==> src/rtl/instr_trace_buf.sv <==
// Instruction trace capture: builds one record per executed instruction
// (pc, opcode, operand address, observed data) and queues it in a FIFO.
module instr_trace_buf #(
  parameter int DEPTH = 8
) (
  input  logic                     sys_clk,
  input  logic                     rst_n,
  input  logic                     trc_en,
  input  logic                     fetch,
  input  logic                     halt,
  input  logic                     rd,
  input  logic                     wr,
  input  logic [12:0]              addr,
  input  logic [7:0]               data,
  input  logic [2:0]               opcode,
  input  logic [12:0]              ir_addr,
  input  logic [12:0]              pc_addr,
  output logic                     trc_valid,
  input  logic                     trc_ready,
  output logic [37:0]              trc_rec,
  output logic [$clog2(DEPTH):0]   trc_level,
  output logic [7:0]               drop_cnt,
  output logic                     trc_done
);

  localparam int AW = $clog2(DEPTH);
  localparam int LW = AW + 1;

  typedef struct packed {
    logic [12:0] pc;
    logic [2:0]  op;
    logic [12:0] ir;
    logic [7:0]  data;
    logic        dv;
  } trc_rec_t;

  typedef enum logic [1:0] {S_IDLE, S_EXEC, S_PUSH, S_DONE} state_t;

  state_t        state, state_nxt;
  logic          fetch_q, armed, halt_seen;
  trc_rec_t      cur;
  trc_rec_t      mem [DEPTH];
  logic [AW-1:0] wr_ptr, rd_ptr;
  logic [LW-1:0] level;
  logic [7:0]    drops;
  logic          fetch_fall, fetch_rise, hit;
  logic          open_rec, close_hit, close_miss;
  logic          push, pop, full, accept, drop;

  // armed only after fetch has been seen low, so a fall needs a full 0->1->0
  assign fetch_fall = armed & fetch_q & ~fetch;
  assign fetch_rise = fetch & ~fetch_q;
  assign hit        = (rd | wr) && (addr == cur.ir);

  assign push   = (state == S_PUSH);
  assign pop    = trc_valid & trc_ready;
  assign full   = (level == LW'(DEPTH));
  assign accept = push & (~full | pop);
  assign drop   = push & full & ~pop;

  assign trc_valid = (level != '0);
  assign trc_rec   = trc_valid ? mem[rd_ptr] : '0;
  assign trc_level = level;
  assign drop_cnt  = drops;
  assign trc_done  = (state == S_DONE);

  // next-state and record open/close decisions
  always_comb begin
    state_nxt  = state;
    open_rec   = 1'b0;
    close_hit  = 1'b0;
    close_miss = 1'b0;
    case (state)
      S_IDLE: begin
        if (halt) state_nxt = S_DONE;
        else if (trc_en && fetch_fall) begin
          open_rec  = 1'b1;
          state_nxt = S_EXEC;
        end
      end
      S_EXEC: begin
        if (!trc_en) state_nxt = S_IDLE;
        else if (hit) begin
          close_hit = 1'b1;
          state_nxt = S_PUSH;
        end else if (fetch_rise || halt) begin
          close_miss = 1'b1;
          state_nxt  = S_PUSH;
        end
      end
      S_PUSH: begin
        if (halt_seen || halt) state_nxt = S_DONE;
        else if (trc_en && fetch_fall) begin
          open_rec  = 1'b1;
          state_nxt = S_EXEC;
        end else state_nxt = S_IDLE;
      end
      default: state_nxt = S_DONE;
    endcase
  end

  // FSM state, fetch history and halt tracking
  always_ff @(posedge sys_clk or negedge rst_n) begin
    if (!rst_n) begin
      state     <= S_IDLE;
      fetch_q   <= 1'b0;
      armed     <= 1'b0;
      halt_seen <= 1'b0;
    end else begin
      state   <= state_nxt;
      fetch_q <= fetch;
      armed   <= armed | ~fetch;
      if (open_rec) halt_seen <= 1'b0;
      else if ((state == S_EXEC || state == S_PUSH) && halt) halt_seen <= 1'b1;
    end
  end

  // open record being assembled
  always_ff @(posedge sys_clk or negedge rst_n) begin
    if (!rst_n) cur <= '0;
    else if (open_rec) begin
      cur.pc   <= pc_addr - 13'd1;
      cur.op   <= opcode;
      cur.ir   <= ir_addr;
      cur.data <= 8'h00;
      cur.dv   <= 1'b0;
    end else if (close_hit) begin
      cur.data <= data;
      cur.dv   <= 1'b1;
    end else if (close_miss) begin
      cur.data <= 8'h00;
      cur.dv   <= 1'b0;
    end
  end

  // FIFO storage, no reset needed: reads are masked by level
  always_ff @(posedge sys_clk) begin
    if (accept) mem[wr_ptr] <= cur;
  end

  // FIFO pointers, occupancy and saturating drop counter
  always_ff @(posedge sys_clk or negedge rst_n) begin
    if (!rst_n) begin
      wr_ptr <= '0;
      rd_ptr <= '0;
      level  <= '0;
      drops  <= '0;
    end else begin
      if (accept) wr_ptr <= wr_ptr + AW'(1);
      if (pop)    rd_ptr <= rd_ptr + AW'(1);
      if (accept && !pop)      level <= level + LW'(1);
      else if (!accept && pop) level <= level - LW'(1);
      if (drop && drops != 8'hFF) drops <= drops + 8'd1;
    end
  end

endmodule

==> config.mk <==
export PLATFORM = asap7
export DESIGN_NAME = instr_trace_buf
export DESIGN_NICKNAME = d
export VERILOG_FILES = /design/src/rtl/instr_trace_buf.sv
export SDC_FILE = /design/constraint.sdc
export NUM_CORES = 1
export LEC_CHECK = 0
export BUFFER_PORTS_ARGS = -buffer_cell BUFx2_ASAP7_75t_R
export CAP_MARGIN = 20
export CORE_ASPECT_RATIO = 0.75
export CORE_MARGIN = 1
export CORE_UTILIZATION = 40
export CORNER = WC
export CTS_CLUSTER_SIZE = 20
export DETAILED_ROUTE_END_ITERATION = 7
export PLACE_DENSITY = 0.68
export SYNTH_ARGS = -nofsm -noshare
export SYNTH_HDL_FRONTEND = slang
export SYNTH_SLANG_ARGS = --single-unit
==> constraint.sdc <==
# times in ps, capacitances in fF
create_clock -name sys_clk -period 540 [get_ports sys_clk]
set_input_delay 81 -clock sys_clk [delete_from_list [all_inputs] [get_ports sys_clk]]
set_output_delay 81 -clock sys_clk [all_outputs]
set_load 1 [all_outputs]
==> run summary, run 1 <==
The netlist uses 35 different library cells. The clock network latency to the later pin of the worst-skew pair came out at 138 ps. The clock net in this run drives a total of 365 sinks.

Setup violations remaining at the end of the flow were counted as 38. After global routing the overflow that remains totals 0. The critical path startpoint category was a register. Headroom to the max-slew limit came out at 24.4%. The floorplan has 81 rows. For this run, the slowest stage of the critical path takes 88 ps. The starting utilization of the core area is 40.5%. The run gives 18,200 as the total number of vias. For this run, the detailed router's first-pass iteration total came to 4. The run gives 2.96 mV as the worst ir drop on vdd.

In the final layout, the share of cells above drive strength 1 is 37.9%. After layout, the minimum clock period comes to 607 ps. In the synthesized netlist the dominant register cell turns out to be DFFHQNx1.

No sink is reached through more buffers than the 3 on the longest clock path. Clock tree synthesis inserted a total of 22 buffers. The logs give 9070 um for the global-route wire length before repair and 459 ps for the required time at the worst-slack endpoint.

The depth of the worst register-to-register path was 6; the routed wire length per instance was 2.56 um. In this design, the largest share of critical-path delay is due to buffers and inverters. The cell repeated most along the worst path was BUFx6f. The worst hold path belongs to the class in -> reg. The tools report the clock root buffer as BUFx8. The share of the Yosys chip area taken by registers is 42.9%. The share of synthesized registers carrying an async set or reset was 16.7%.

The logs give -67.1 ps for the setup slack of the critical path after layout and 0 for the number of max-slew violations in the final report. The average vias per placed instance works out to 7.69. Compared with the post-synthesis result, the final layout area differs by 10.8%. The total track usage was 9.32%; the number of routed nets with antenna violations was 0. The number of buffers added on ports is 109. The run finished, with violations left. The buffers plus inverters on the worst setup path works out to 4. Max-cap violations in this run came to 0. The power per unit of standard cell area is 6770 mW/mm^2.

The master of the slowest instance on the critical path is DFFASRHQNx1. The worst setup path is of the reg -> out kind. At the end of routability-driven placement, the weighted congestion stood at 0.558. Clock-pin slew was measured on the worst setup and hold paths at 23 ps. The top cell types in the final layout, fill and taps aside, are NAND2x1 (316), DFFHQNx1 (304), INVx1 (189), OA21x2 (163), BUFx2 (159). For this block, the routed nets add up to 6050 um of wire. Final count of hold timing violations: 0. The vertical die dimension came out at 24.1 um. The tools report the top-level port count as 110.

The library cell used most frequently in the layout, excluding fill and tap cells, is NAND2x1. The count of synthesis-stage warnings from yosys is 1, and the largest net degree at the start of global routing is 67. At the pin with the least slew margin, the transition time is 242 ps.

In this run, the number of DRC markers left after iteration 0 of detailed routing was 450. The post-synthesis sequential element count is 365. The number of instances on the worst hold path works out to 3. The average size of a mapped cell was 0.131 um^2; the final net count was 2,207. Of the available clock period, the critical path in the final layout requires 112%. The largest fanout on the critical path is 8, and the H-tree level count is 1. Summed over all nets, the half-perimeter wirelength after detailed placement is 3740 um.

Prior to clock tree synthesis, the placed netlist has a worst setup slack of 56.1 ps. Traced cell by cell, the critical path runs through BUFx6f > BUFx6f > BUFx12f > NAND2x1 > OA211x2 > OR3x1 > AND3x1 > BUFx2. Setup repair after global routing could not meet its margin everywhere. The worst setup path is captured at a primary output.

For the final database, setup skew stands at 15.1 ps. The cell count along the critical path came out at 8. Based on the critical path, the design can be clocked at up to 1650 MHz. The total area inside the core boundary comes to 644 um^2. The die covers 758 um^2. The diode insertion count for antenna repair was 0; the worst endpoint data arrival time was 526 ps. Overall die width: 31.5 um. After technology mapping, the gate count stands at 1,987. In this run the cell area of the synthesized design comes to 260 um^2. The analysis attributes to cell leakage a power of 3740 nW.

Summed over all failing endpoints, the final setup total negative slack is -2296 ps. The final reports fail on negative setup slack. For the via count of the first global-routing pass, the log shows 16,400. The number of remaining DRC errors was 0. TritonCTS built the clock tree.
[cells in the mapped netlist, types with 2 or more instances]
library cell  number  share of area (%)
NAND2x1          322                 11
DFFHQNx1         304                 34
INVx1            192                3.2
OA21x2           163                6.4
AOI21x1          158                7.1
OA211x2          156                7.0
AND2x2           155                5.2
BUFx2            128                3.6
OR3x1             89                3.0
AND3x1            62                2.1
DFFASRHQNx1       61                8.9
AO21x1            34                1.1
NOR2x1            24               0.81
BUFx6f            23                1.3
BUFx3             22               0.74
XNOR2x2           16               0.99
AND4x1            14               0.55
AO32x1            12               0.54
AOI22x1            6               0.34
BUFx4f             6               0.27
OAI21x1            6               0.27
OR2x2              6               0.20
OR4x1              5               0.20
XOR2x2             4               0.25
AND4x2             3               0.13
BUFx12f            3               0.30
AND5x1             2              0.090
NAND3x1            2               0.12
OA22x2             2               0.11
XNOR2x1            2               0.13
[per-layer routing]
layer	wire, um	vias to the layer above	share of wire (%)	global-route usage [%]
M7	0	-	0	0
M3	2770	1135	46	18.2
M1	-	6784	-	-
M4	647	109	11	2.06
M2	2490	10100	41	23.9
M6	0	0	0	0
M5	136	0	2.2	1.31
[report_power, final]
group / total [mW] / switching [mW] / internal (mW)
clock network: 0.452 / 0.219 / 0.233
registers: 0.628 / 0.00581 / 0.621
logic: 0.874 / 0.384 / 0.487
total: 1.95 / 0.610 / 1.34
[layout make-up]
cell class | count | area (um^2)
clock buffer | 34 | 7.74
clock inverter | 3 | 0.525
fill | 3096 | 355
inverter | 193 | 8.56
multi-input combinational | 1246 | 124
sequential | 365 | 112
tap | 203 | 5.92
tie | 61 | 2.67
timing repair buffer | 258 | 26.9
timing repair inverter | 1 | 0.0583
[flip-flops by register name, summed over array words and instances, names as in the netlist]
name       flops
rd_ptr         3
trc_level      4
state          2
fetch_q        1
wr_ptr         3
armed          1
halt_seen      1
drop_cnt       8
cur           38
mem          304
[path summary, 6_finish.rpt]
path	slack (ps)	startpoint	end
max in group asynchronous	355	rst_n	cur[6]$_DFFE_PN0P_
hold reg to reg	76	drop_cnt[6]$_DFFE_PN0P_	drop_cnt[7]$_DFFE_PN0P_
hold / removal	4	ir_addr[0]	cur[9]$_DFFE_PN0P_
setup reg to reg	35	trc_level[2]$_DFFE_PN0P_	mem[5][11]$_DFFE_PP_
setup / recovery	-67	rd_ptr[0]$_DFFE_PN0P_	trc_rec[37]
min in group asynchronous	5	rst_n	cur[27]$_DFFE_PN0P_
[worst reg2reg max path: stages (launching register included)]
cell and delay [ps]:
DFFASRHQNx1 94, BUFx2 40, NAND3x1 33, OA211x2 87, AND4x2 109, BUFx6f 61, OA21x2 54
[per-stage QoR]
step	util (%)	instance area [um^2]	power [mW]	hold slack (ps)	std cells
global route	44.8	289	2.01	0.609	2364
finish	44.8	289	1.95	4.26	2364
CTS	44.6	287	1.94	0.644	2359
detailed placement	41.8	269	1.34	79.4	2260
global placement	41.8	269	1.34	78.4	2260
floorplan	-	263	1.17	52.8	2047
[kinds of logic (layout without fill, tap and decap cells)]
group	after synthesis	after routing	synth area share [%]
other	1	61	0.0168
and+or+nand+nor	685	685	23.3
DFF	365	365	42.9
buffers and inverters	375	489	9.44
adders and majority gates	1	1	0.0784
xor gates and xnor gates	22	22	1.37
AOI/OAI and AO/OA	538	538	22.9
[what timing repair did]
action / CTS / global route
setup endpoints to repair: 39 / 39
pin swaps: 29 / 16
hold buffers: 33 / 1
setup buffers: 7 / 2
gates cloned: 22 / 2
resized for setup: 132 / 18
endpoints found under the hold margin: 62 / 1
Note: power is estimated with default switching activity, not from simulation.
==> run 2: changes to the inputs <==
--- a/config.mk
+++ b/config.mk
@@ -13,6 +13,7 @@
 export CORNER = WC
 export CTS_CLUSTER_SIZE = 20
 export DETAILED_ROUTE_END_ITERATION = 7
+export GPL_TIMING_DRIVEN = 0
 export PLACE_DENSITY = 0.68
 export SYNTH_ARGS = -nofsm -noshare
 export SYNTH_HDL_FRONTEND = slang
==> run 2 against run 1 <==
Effect of this change: the run still ends with negative setup slack unresolved; worst hold slack improved by 2.4 ps; critical path depth did not move; global-route usage rose by 0.76 points; non-clock buffer count rose by 88; clock power barely moved; largest power group unchanged; highest routed layer is now M6.
==> run summary, run 2 (same netlist as run 1, synthesis figures left out) <==
The run finished, with violations left. The checks that failed: negative setup slack. The logs give 15.4 ps (+0.250 ps) for the setup skew after layout and 44.7% (about the same) for the share of power burned in combinational logic. The tools report the worst-case clock buffer depth as 3 (unchanged). The tools report the critical path startpoint category as a register.

Type of the tightest min-delay check: in -> async. The number of buffers added on ports is 109 (unchanged). The final global-route overflow total came out at 0 (unchanged). The tools report the clock network latency to the later pin of the worst-skew pair as 135 ps (-3 ps).

The worst setup timing slack at the placement stage is -47.8 ps (-104 ps). The run gives 2,294 (+3.9%) as the final net count. The internal portion of total power is 1.32 mW (-1.4%), and the worst ir drop on vdd is 2.87 mV (-2.8%). Number of setup violations in the final report: 38 (unchanged). The placed standard-cell area is 277 um^2 (+3.2%), and the post-CTS clock slew at the launch and capture registers of the worst setup and hold paths is 23 ps (about the same). The worst setup path is captured at a primary output. Critical path class: reg -> out.

The logs give 4 (unchanged) for the number of detailed-routing iterations run before antenna repair and 0 (unchanged) for the diode insertion count for antenna repair. The required time at the worst-slack endpoint is 459 ps (about the same), and the final critical-path share of the clock period is 118% (+5.5 points). The final wirelength came out at 6500 um (+7.5%). The fraction of final layout cells with drive strength greater than 1 was 40.1% (+2.2 points); the final critical path time including I/O delays and setup was 637 ps (+29.6 ps). The total number of vias is 18,800 (+3.3%).

The tools report the fraction of the core area covered by cells at the end of the flow as 45.8% (+0.93 points). The final instance area came out at 295 um^2 (+2.1%). Master of the slowest instance on the critical path: DFFASRHQNx1.

The total die area is 758 um^2 (unchanged). The clock sink count is 365 (unchanged), and the longest individual stage delay on the worst path is 105 ps (+17 ps). The most critical setup path has its startpoint at rd_ptr[0]$_DFFE_PN0P_. The number of buffers added by the clock tree synthesis step came out at 22 (unchanged).

The setup slack of the critical path after layout came out at -96.7 ps (-29.6 ps). The depth of the worst register-to-register path was 8 (+2); the average vias per placed instance was 7.66 (-0.31%). For the final count of hold timing violations, the log shows 0 (unchanged). The capture point of the worst path was trc_rec[28]. The static leakage was 3940 nW (+5.3%). The via count of the first global-routing pass was 16,800 (+2.6%). The total track usage is 10.1% (+0.76 points), and the flip-flop count of the largest register, all copies and words added is 304 (unchanged). Worst slew margin relative to its limit: 48.8% (+24 points). The run gives 1 (unchanged) as the H-tree level count. The logs give 0.623 mW (+2.3%) for the power dissipated by switching net loads and 4630 um (+24%) for the half-perimeter wire length of the detailed placement result. The number of routed nets with antenna violations was 0 (unchanged); the fmax was 1570 MHz (-4.7%).

The largest fanout on the critical path is 8 (unchanged). The run gives 110 (unchanged) as the top-level port count. The tools report the number of remaining DRC errors as 0 (unchanged).

The power per unit of standard cell area came out at 6620 mW/mm^2 (-2.3%). The routed wire length per instance came out at 2.65 um (+3.7%). Setup repair after global routing could not meet its margin everywhere.

In this run the critical register-to-register path is launched from trc_level[1]$_DFFE_PN0P_. The critical path goes through BUFx6f > BUFx12f > BUFx4f > NAND2x1 > OA211x2 > OR3x1 > AND3x1 > BUFx2. The worst endpoint data arrival time came out at 556 ps (+30 ps). Number of max-slew violations in the final report: 0 (unchanged). The destination of the worst register-to-register timing path was mem[5][14]$_DFFE_PP_. The global placer's final weighted congestion was 0.579 (+3.6%). For the standard-cell row count, the log shows 81 (unchanged). The tools report the clock root buffer as BUFx8. For the starting utilization of the core area, the log shows 40.5% (unchanged). The proportion of power drawn by flip-flops and latches is 32.2% (about the same). The core box area was 644 um^2 (unchanged); the overall die width was 31.5 um (unchanged). The logs give 23 (-66%) for the largest net degree at the start of global routing and 0 (unchanged) for the number of violations of the max-capacitance limit.

mem holds more flip-flops than any other register. Proportion of total power due to net switching: 32.0% (+0.79 points). The top cell types in the final layout, fill and taps aside, are NAND2x1 (318), DFFHQNx1 (304), BUFx2 (220), INVx1 (190), OA21x2 (163). TritonCTS built the clock tree. The library cell used most frequently in the layout, excluding fill and tap cells, is NAND2x1.

The final hold slack is 6.63 ps (+2.37 ps), and the layout-stage area growth over the synthesis result is 13.1%. The actual transition at the worst max-transition pin is 164 ps (-78.1 ps), and the initial detailed-routing violation count is 389 (-14%). The global-route wire length before repair was 9650 um (+6.3%); the vertical die dimension was 24.1 um (unchanged).

For the clock power share, the log shows 23.1% (about the same). The reg-to-reg setup timing slack is 11 ps (-24 ps).
-- run 2: through the flow --
| stage | std cells | total power, mW | TNS [ps] |
|---|---|---|---|
| floorplan | 2047 | 1.17 | 0 |
| global placement | 2359 | 1.38 | -1445 |
| detailed placement | 2361 | 1.38 | -1479 |
| CTS | 2443 | 1.94 | -3495 |
| global route | 2450 | 2.00 | -4039 |
| finish | 2450 | 1.95 | -3419 |
-- run 2: timing repair --
item,CTS,global route
hold buffers,29,7
resized for setup,154,12
pin swaps,25,20
cloned,7,0
setup endpoints to repair,39,67
endpoints found under the hold margin,40,7
setup buffers,10,0
-- run 2: worst min-delay path by stage --
| stage | from | to | slack (ps) | cells after the start |
|---|---|---|---|---|
| floorplan | rst_n | armed$_DFF_PN0_ | 53 | 0 |
| CTS | ir_addr[5] | cur[14]$_DFFE_PN0P_ | 0.2 | 3 |
| global placement | mem[2][21]$_DFFE_PP_ | mem[2][21]$_DFFE_PP_ | 78 | 1 |
| global route | ir_addr[2] | cur[11]$_DFFE_PN0P_ | 0.5 | 3 |
| finish | rst_n | trc_level[1]$_DFFE_PN0P_ | 7 | 4 |
| detailed placement | mem[6][11]$_DFFE_PP_ | mem[6][11]$_DFFE_PP_ | 79 | 1 |
-- run 2: critical path, delay by kind of cell, from the launching register on --
family | cells | cell delay [ps]
buffers and inverters | 4 | 162
DFF | 1 | 105
AOI/OAI and AO/OA | 1 | 54
and+or+nand+nor | 3 | 95
-- run 2: cell type report --
cell class	instances	area, um^2
inverters	193	8.51
flip-flops and latches	365	112
well taps	203	5.92
clock inverters	2	0.175
multi-input cells	1246	124
clock buffers	34	7.81
fillers	3129	349
plain buffers	182	20.1
tie cells	61	2.67
repair buffers	164	13.3
-- run 2: routing by layer --
| layer | vias to the layer above | wire length [um] | global-route usage, % |
|---|---|---|---|
| M6 | 0 | 1 | 0 |
| M4 | 111 | 679 | 2.15 |
| M2 | 10500 | 2670 | 25.9 |
| M5 | 4 | 127 | 1.26 |
| M1 | 6957 | - | - |
| M3 | 1156 | 3030 | 19.8 |
| M7 | - | 0 | 0 |
-- run 2: power by group through the flow --
stage	sequential (mW)	clock, mW	combinational, mW
global route	0.627	0.471	0.902
detailed placement	0.654	0	0.726
finish	0.627	0.451	0.871
CTS	0.628	0.452	0.864
global placement	0.654	0	0.723
floorplan	0.651	0	0.515
==> run 3: changes to the inputs <==
--- a/config.mk
+++ b/config.mk
@@ -5,6 +5,7 @@
 export SDC_FILE = /design/constraint.sdc
 export NUM_CORES = 1
 export LEC_CHECK = 0
+export ABC_AREA = 1
 export BUFFER_PORTS_ARGS = -buffer_cell BUFx2_ASAP7_75t_R
 export CAP_MARGIN = 20
 export CORE_ASPECT_RATIO = 0.75
==> run 3 against run 2 <==
Effect of this change: the flow still finishes with violations (negative setup slack); cell area is 0.59% higher; sequential share of layout area is 0.22 points lower; via count is 11% higher; area after synthesis is 0.98% higher; flip-flop and latch count stayed put; maximum frequency is 7.6% higher; clock skew is 1.0 ps lower; non-clock buffer count is 11 higher; global-route usage is 1.8 points higher; combinational power is 71% higher; core utilization is 0.10 points higher; clock-buffer cell count is 4 higher; critical endpoint is now trc_rec[3]; largest power group unchanged.
==> run summary, run 3 <==
The reg-to-reg setup timing slack was 6 ps (-5 ps). The checks that failed: negative setup slack. The post-CTS clock slew at the launch and capture registers of the worst setup and hold paths came out at 24 ps (about the same). The commonest cells after synthesis are AO21x1 (392), DFFHQNx1 (304), NAND2x1 (225). The average vias per placed instance was 8.51 (+11%); the total track usage was 11.9% (+1.8 points). The half-perimeter wire length of the detailed placement result is 5600 um (+21%). The flow ran to the end, but the final reports show violations. The fraction of the core area covered by cells at the end of the flow was 45.9% (+0.10 points); the worst-case clock buffer depth was 3 (unchanged). The area fraction of the dominant cell type after synthesis is 33.7% (-0.33 points), and the number of violations of the max-capacitance limit is 0 (unchanged). The tools report the clock root buffer as BUFx8. The number of distinct library cells after synthesis is 35 (unchanged), and the top-level port count is 110 (unchanged). For the placed cell count, the log shows 2,361 (unchanged).

Final wirelength: 7860 um (+21%). Leaving out fill and tap cells, the most frequent cell in the layout is AO21x1. The logs give 3490 nW (-11%) for the static leakage and 646 um^2 (+0.37%) for the core box area. For the starting utilization of the core area, the log shows 40.7% (+0.25 points). The actual transition at the worst max-transition pin came out at 212 ps (+47.7 ps). Largest net degree at the start of global routing: 24 (+4.3%). The worst ir drop on vdd was 4.85 mV (+69%). The worst setup path is captured at a primary output. The number of remaining DRC errors came out at 0 (unchanged).

The run gives 0.748 ps (-5.88 ps) as the final hold slack. The library cells used most frequently in the layout, excluding fill and tap cells, are AO21x1 (392), DFFHQNx1 (304), BUFx2 (266), NAND2x1 (222), OR3x1 (203). The final global-route overflow total came out at 0 (unchanged). The power per unit of standard cell area came out at 10,100 mW/mm^2 (+53%). For the routed length on M3, the log shows 3490 um (+15%). The logs give 2980 um (+12%) for the routed length on M2 and 22 (unchanged) for the number of buffers added by the clock tree synthesis step.

Total number of vias: 20,900 (+11%). TritonCTS built the clock tree. STA classifies the critical path startpoint as a register. The run gives -51.9 ps (+44.9 ps) as the setup slack of the critical path after layout.

The final instance area came out at 296 um^2 (+0.59%). The total design power was 3.00 mW (+54%); the fmax was 1690 MHz (+7.6%). The fraction of final layout cells with drive strength greater than 1 is 28.1% (-12 points). The final critical path time including I/O delays and setup came out at 592 ps (-44.9 ps). The share of synthesized registers carrying an async set or reset is 16.7% (unchanged). The logs give 14.3 ps (-1.03 ps) for the setup skew after layout and 11,200 um (+16%) for the global-route wire length before repair. The tools report the required time at the worst-slack endpoint as 459 ps (about the same). The count of synthesis-stage warnings from yosys was 1 (unchanged). Ranked by total cell area, the synthesized netlist is headed by DFFHQNx1 (34%), AO21x1 (13%), DFFASRHQNx1 (8.8%). Ranked by flip-flop count, first place goes to mem. The global placer's final weighted congestion was 0.610 (+5.5%); the total negative setup slack was -1672 ps (+1747 ps). The final net count came out at 2,291 (-0.13%). In this run the worst hold path is classified as in -> reg. Total length of routed M4 wires: 1190 um (+75%). The standard-cell row count is 81 (unchanged), and the number of routed nets with antenna violations is 0 (unchanged). The post-synthesis sequential element count is 365 (unchanged). In the synthesized netlist the dominant register cell turns out to be DFFHQNx1. Among all cell types in the netlist, the one instantiated most often is AO21x1.

The tools report the final count of hold timing violations as 0 (unchanged). Diode insertion count for antenna repair: 0 (unchanged). Setup repair after global routing could not meet its margin everywhere. The number of fillers in the final layout is 3,128 (-0.032%). The flip-flop count of the largest register, all copies and words added was 304 (unchanged); the via count of the first global-routing pass was 18,000 (+7.1%). The tools report the count of mapped cells out of synthesis as 1,987 (unchanged). The clock network latency to the later pin of the worst-skew pair is 135 ps (about the same), and the average size of a mapped cell is 0.132 um^2 (+0.98%). From synthesis to final layout, the design area changed by 12.7%. The placed standard-cell area is 280 um^2 (+0.92%), and the routed wire length per instance is 3.21 um (+21%). The logs give 33.9% (-15 points) for the worst slew margin relative to its limit and 365 (unchanged) for the clock sink count. The worst setup timing slack at the placement stage is -84.6 ps (-36.8 ps). Of all cell types, the one taking the most synthesized area is DFFHQNx1. The tools report the number of detailed-routing iterations run before antenna repair as 4 (unchanged). Sequential cell area fraction in the yosys report: 42.5% (-0.42 points).

The final critical-path share of the clock period was 110% (-8.3 points); the number of max-slew violations in the final report was 0 (unchanged). The total die area is 765 um^2 (+0.91%). The run gives 496 (+28%) as the initial detailed-routing violation count. The H-tree level count was 1 (unchanged). The post-synth design cell area was 263 um^2 (+0.98%); the largest fanout on the critical path was 10 (+2).

The critical path class was reg -> out. The tools report the number of standard cells in the layout, taps in and fillers out as 2,450 (unchanged). The overall die width came out at 31.6 um (+0.46%). Worst endpoint data arrival time: 511 ps (-45 ps). The number of buffers added on ports works out to 109 (unchanged). The vertical die dimension was 24.2 um (+0.45%); the number of setup violations in the final report was 38 (unchanged).
-- run 3: changes by cell type after synthesis, moves of 38 or more --
cell	change
OR3x1	+114
NOR2x1	+53
BUFx2	+41
AOI21x1	-78
OA211x2	-147
AOI221x1	+38
INVx1	-123
AO21x1	+358
NAND2x1	-97
AND3x1	-39
AND2x2	-146
-- run 3: what timing repair did --
item | in CTS | in global routing
setup endpoints to repair | 223 | 93
gates resized for setup | 131 | 23
gates cloned | 2 | 1
pin swaps | 2 | 2
hold buffers | 32 | 0
setup buffers | 13 | 3
endpoints found under the hold margin | 45 | 0
-- run 3: cell families after synthesis --
family                   Yosys count  share of synthesized area, %
AND/OR/NAND/NOR                  601                          20.9
AO/OA/AOI/OAI                    726                          28.3
flip-flops                       365                          42.5
XOR/XNOR                          23                          1.40
buffers and inverters            270                          6.86
adder cells (fa/ha/maj)            1                        0.0776
other                              1                        0.0166
-- run 3: routing by layer --
| layer | share of wire (%) | GRT usage [%] | up-vias |
|---|---|---|---|
| M1 | - | - | 7266 |
| M5 | 2.3 | 1.59 | 10 |
| M3 | 44 | 22.4 | 1818 |
| M6 | 0.13 | 0 | 0 |
| M2 | 38 | 30.9 | 11600 |
| M7 | 0 | 0 | - |
| M4 | 15 | 3.43 | 203 |
-- run 3: worst max-delay path, stage by stage, from the launching register on --
cell and delay, ps:
DFFASRHQNx1 100, INVx2 33, NAND2x2 34, BUFx3 58
OA21x2 46, OA21x2 33, AOI221x1 28, BUFx2 41
-- run 3: power by group --
group	switching [mW]	leakage, nW	internal (mW)
combinational	0.776	2180	0.716
sequential	0.103	1130	0.933
clock	0.220	173	0.245
total	1.10	3490	1.89
-- run 3: final cells by class --
cell class	count	area (um^2)	area share (%)
Clock inverter	1	0.0729	0.0246
Multi-Input combinational cell	1351	133	45.0
Tap cell	203	5.92	2.00
Sequential cell	365	112	37.7
Buffer	195	17.9	6.04
Timing Repair Buffer	162	12.9	4.35
Inverter	74	3.44	1.16
Tie cell	61	2.67	0.900
Clock buffer	38	8.33	2.81
-- run 3: worst paths after layout --
| kind | from | end | cells past startpoint |
|---|---|---|---|
| worst max-delay path | rd_ptr[1]$_DFFE_PN0P_ | trc_rec[3] | 7 |
| worst min-delay path | pc_addr[0] | cur[25]$_DFFE_PN0P_ | 3 |
| worst max register to register | wr_ptr[1]$_DFFE_PN0P_ | mem[5][34]$_DFFE_PP_ | 7 |
| worst min register to register | mem[2][15]$_DFFE_PP_ | mem[2][15]$_DFFE_PP_ | 1 |
| max in group asynchronous | rst_n | cur[18]$_DFFE_PN0P_ | 5 |
| min in group asynchronous | rst_n | cur[1]$_DFFE_PN0P_ | 4 |
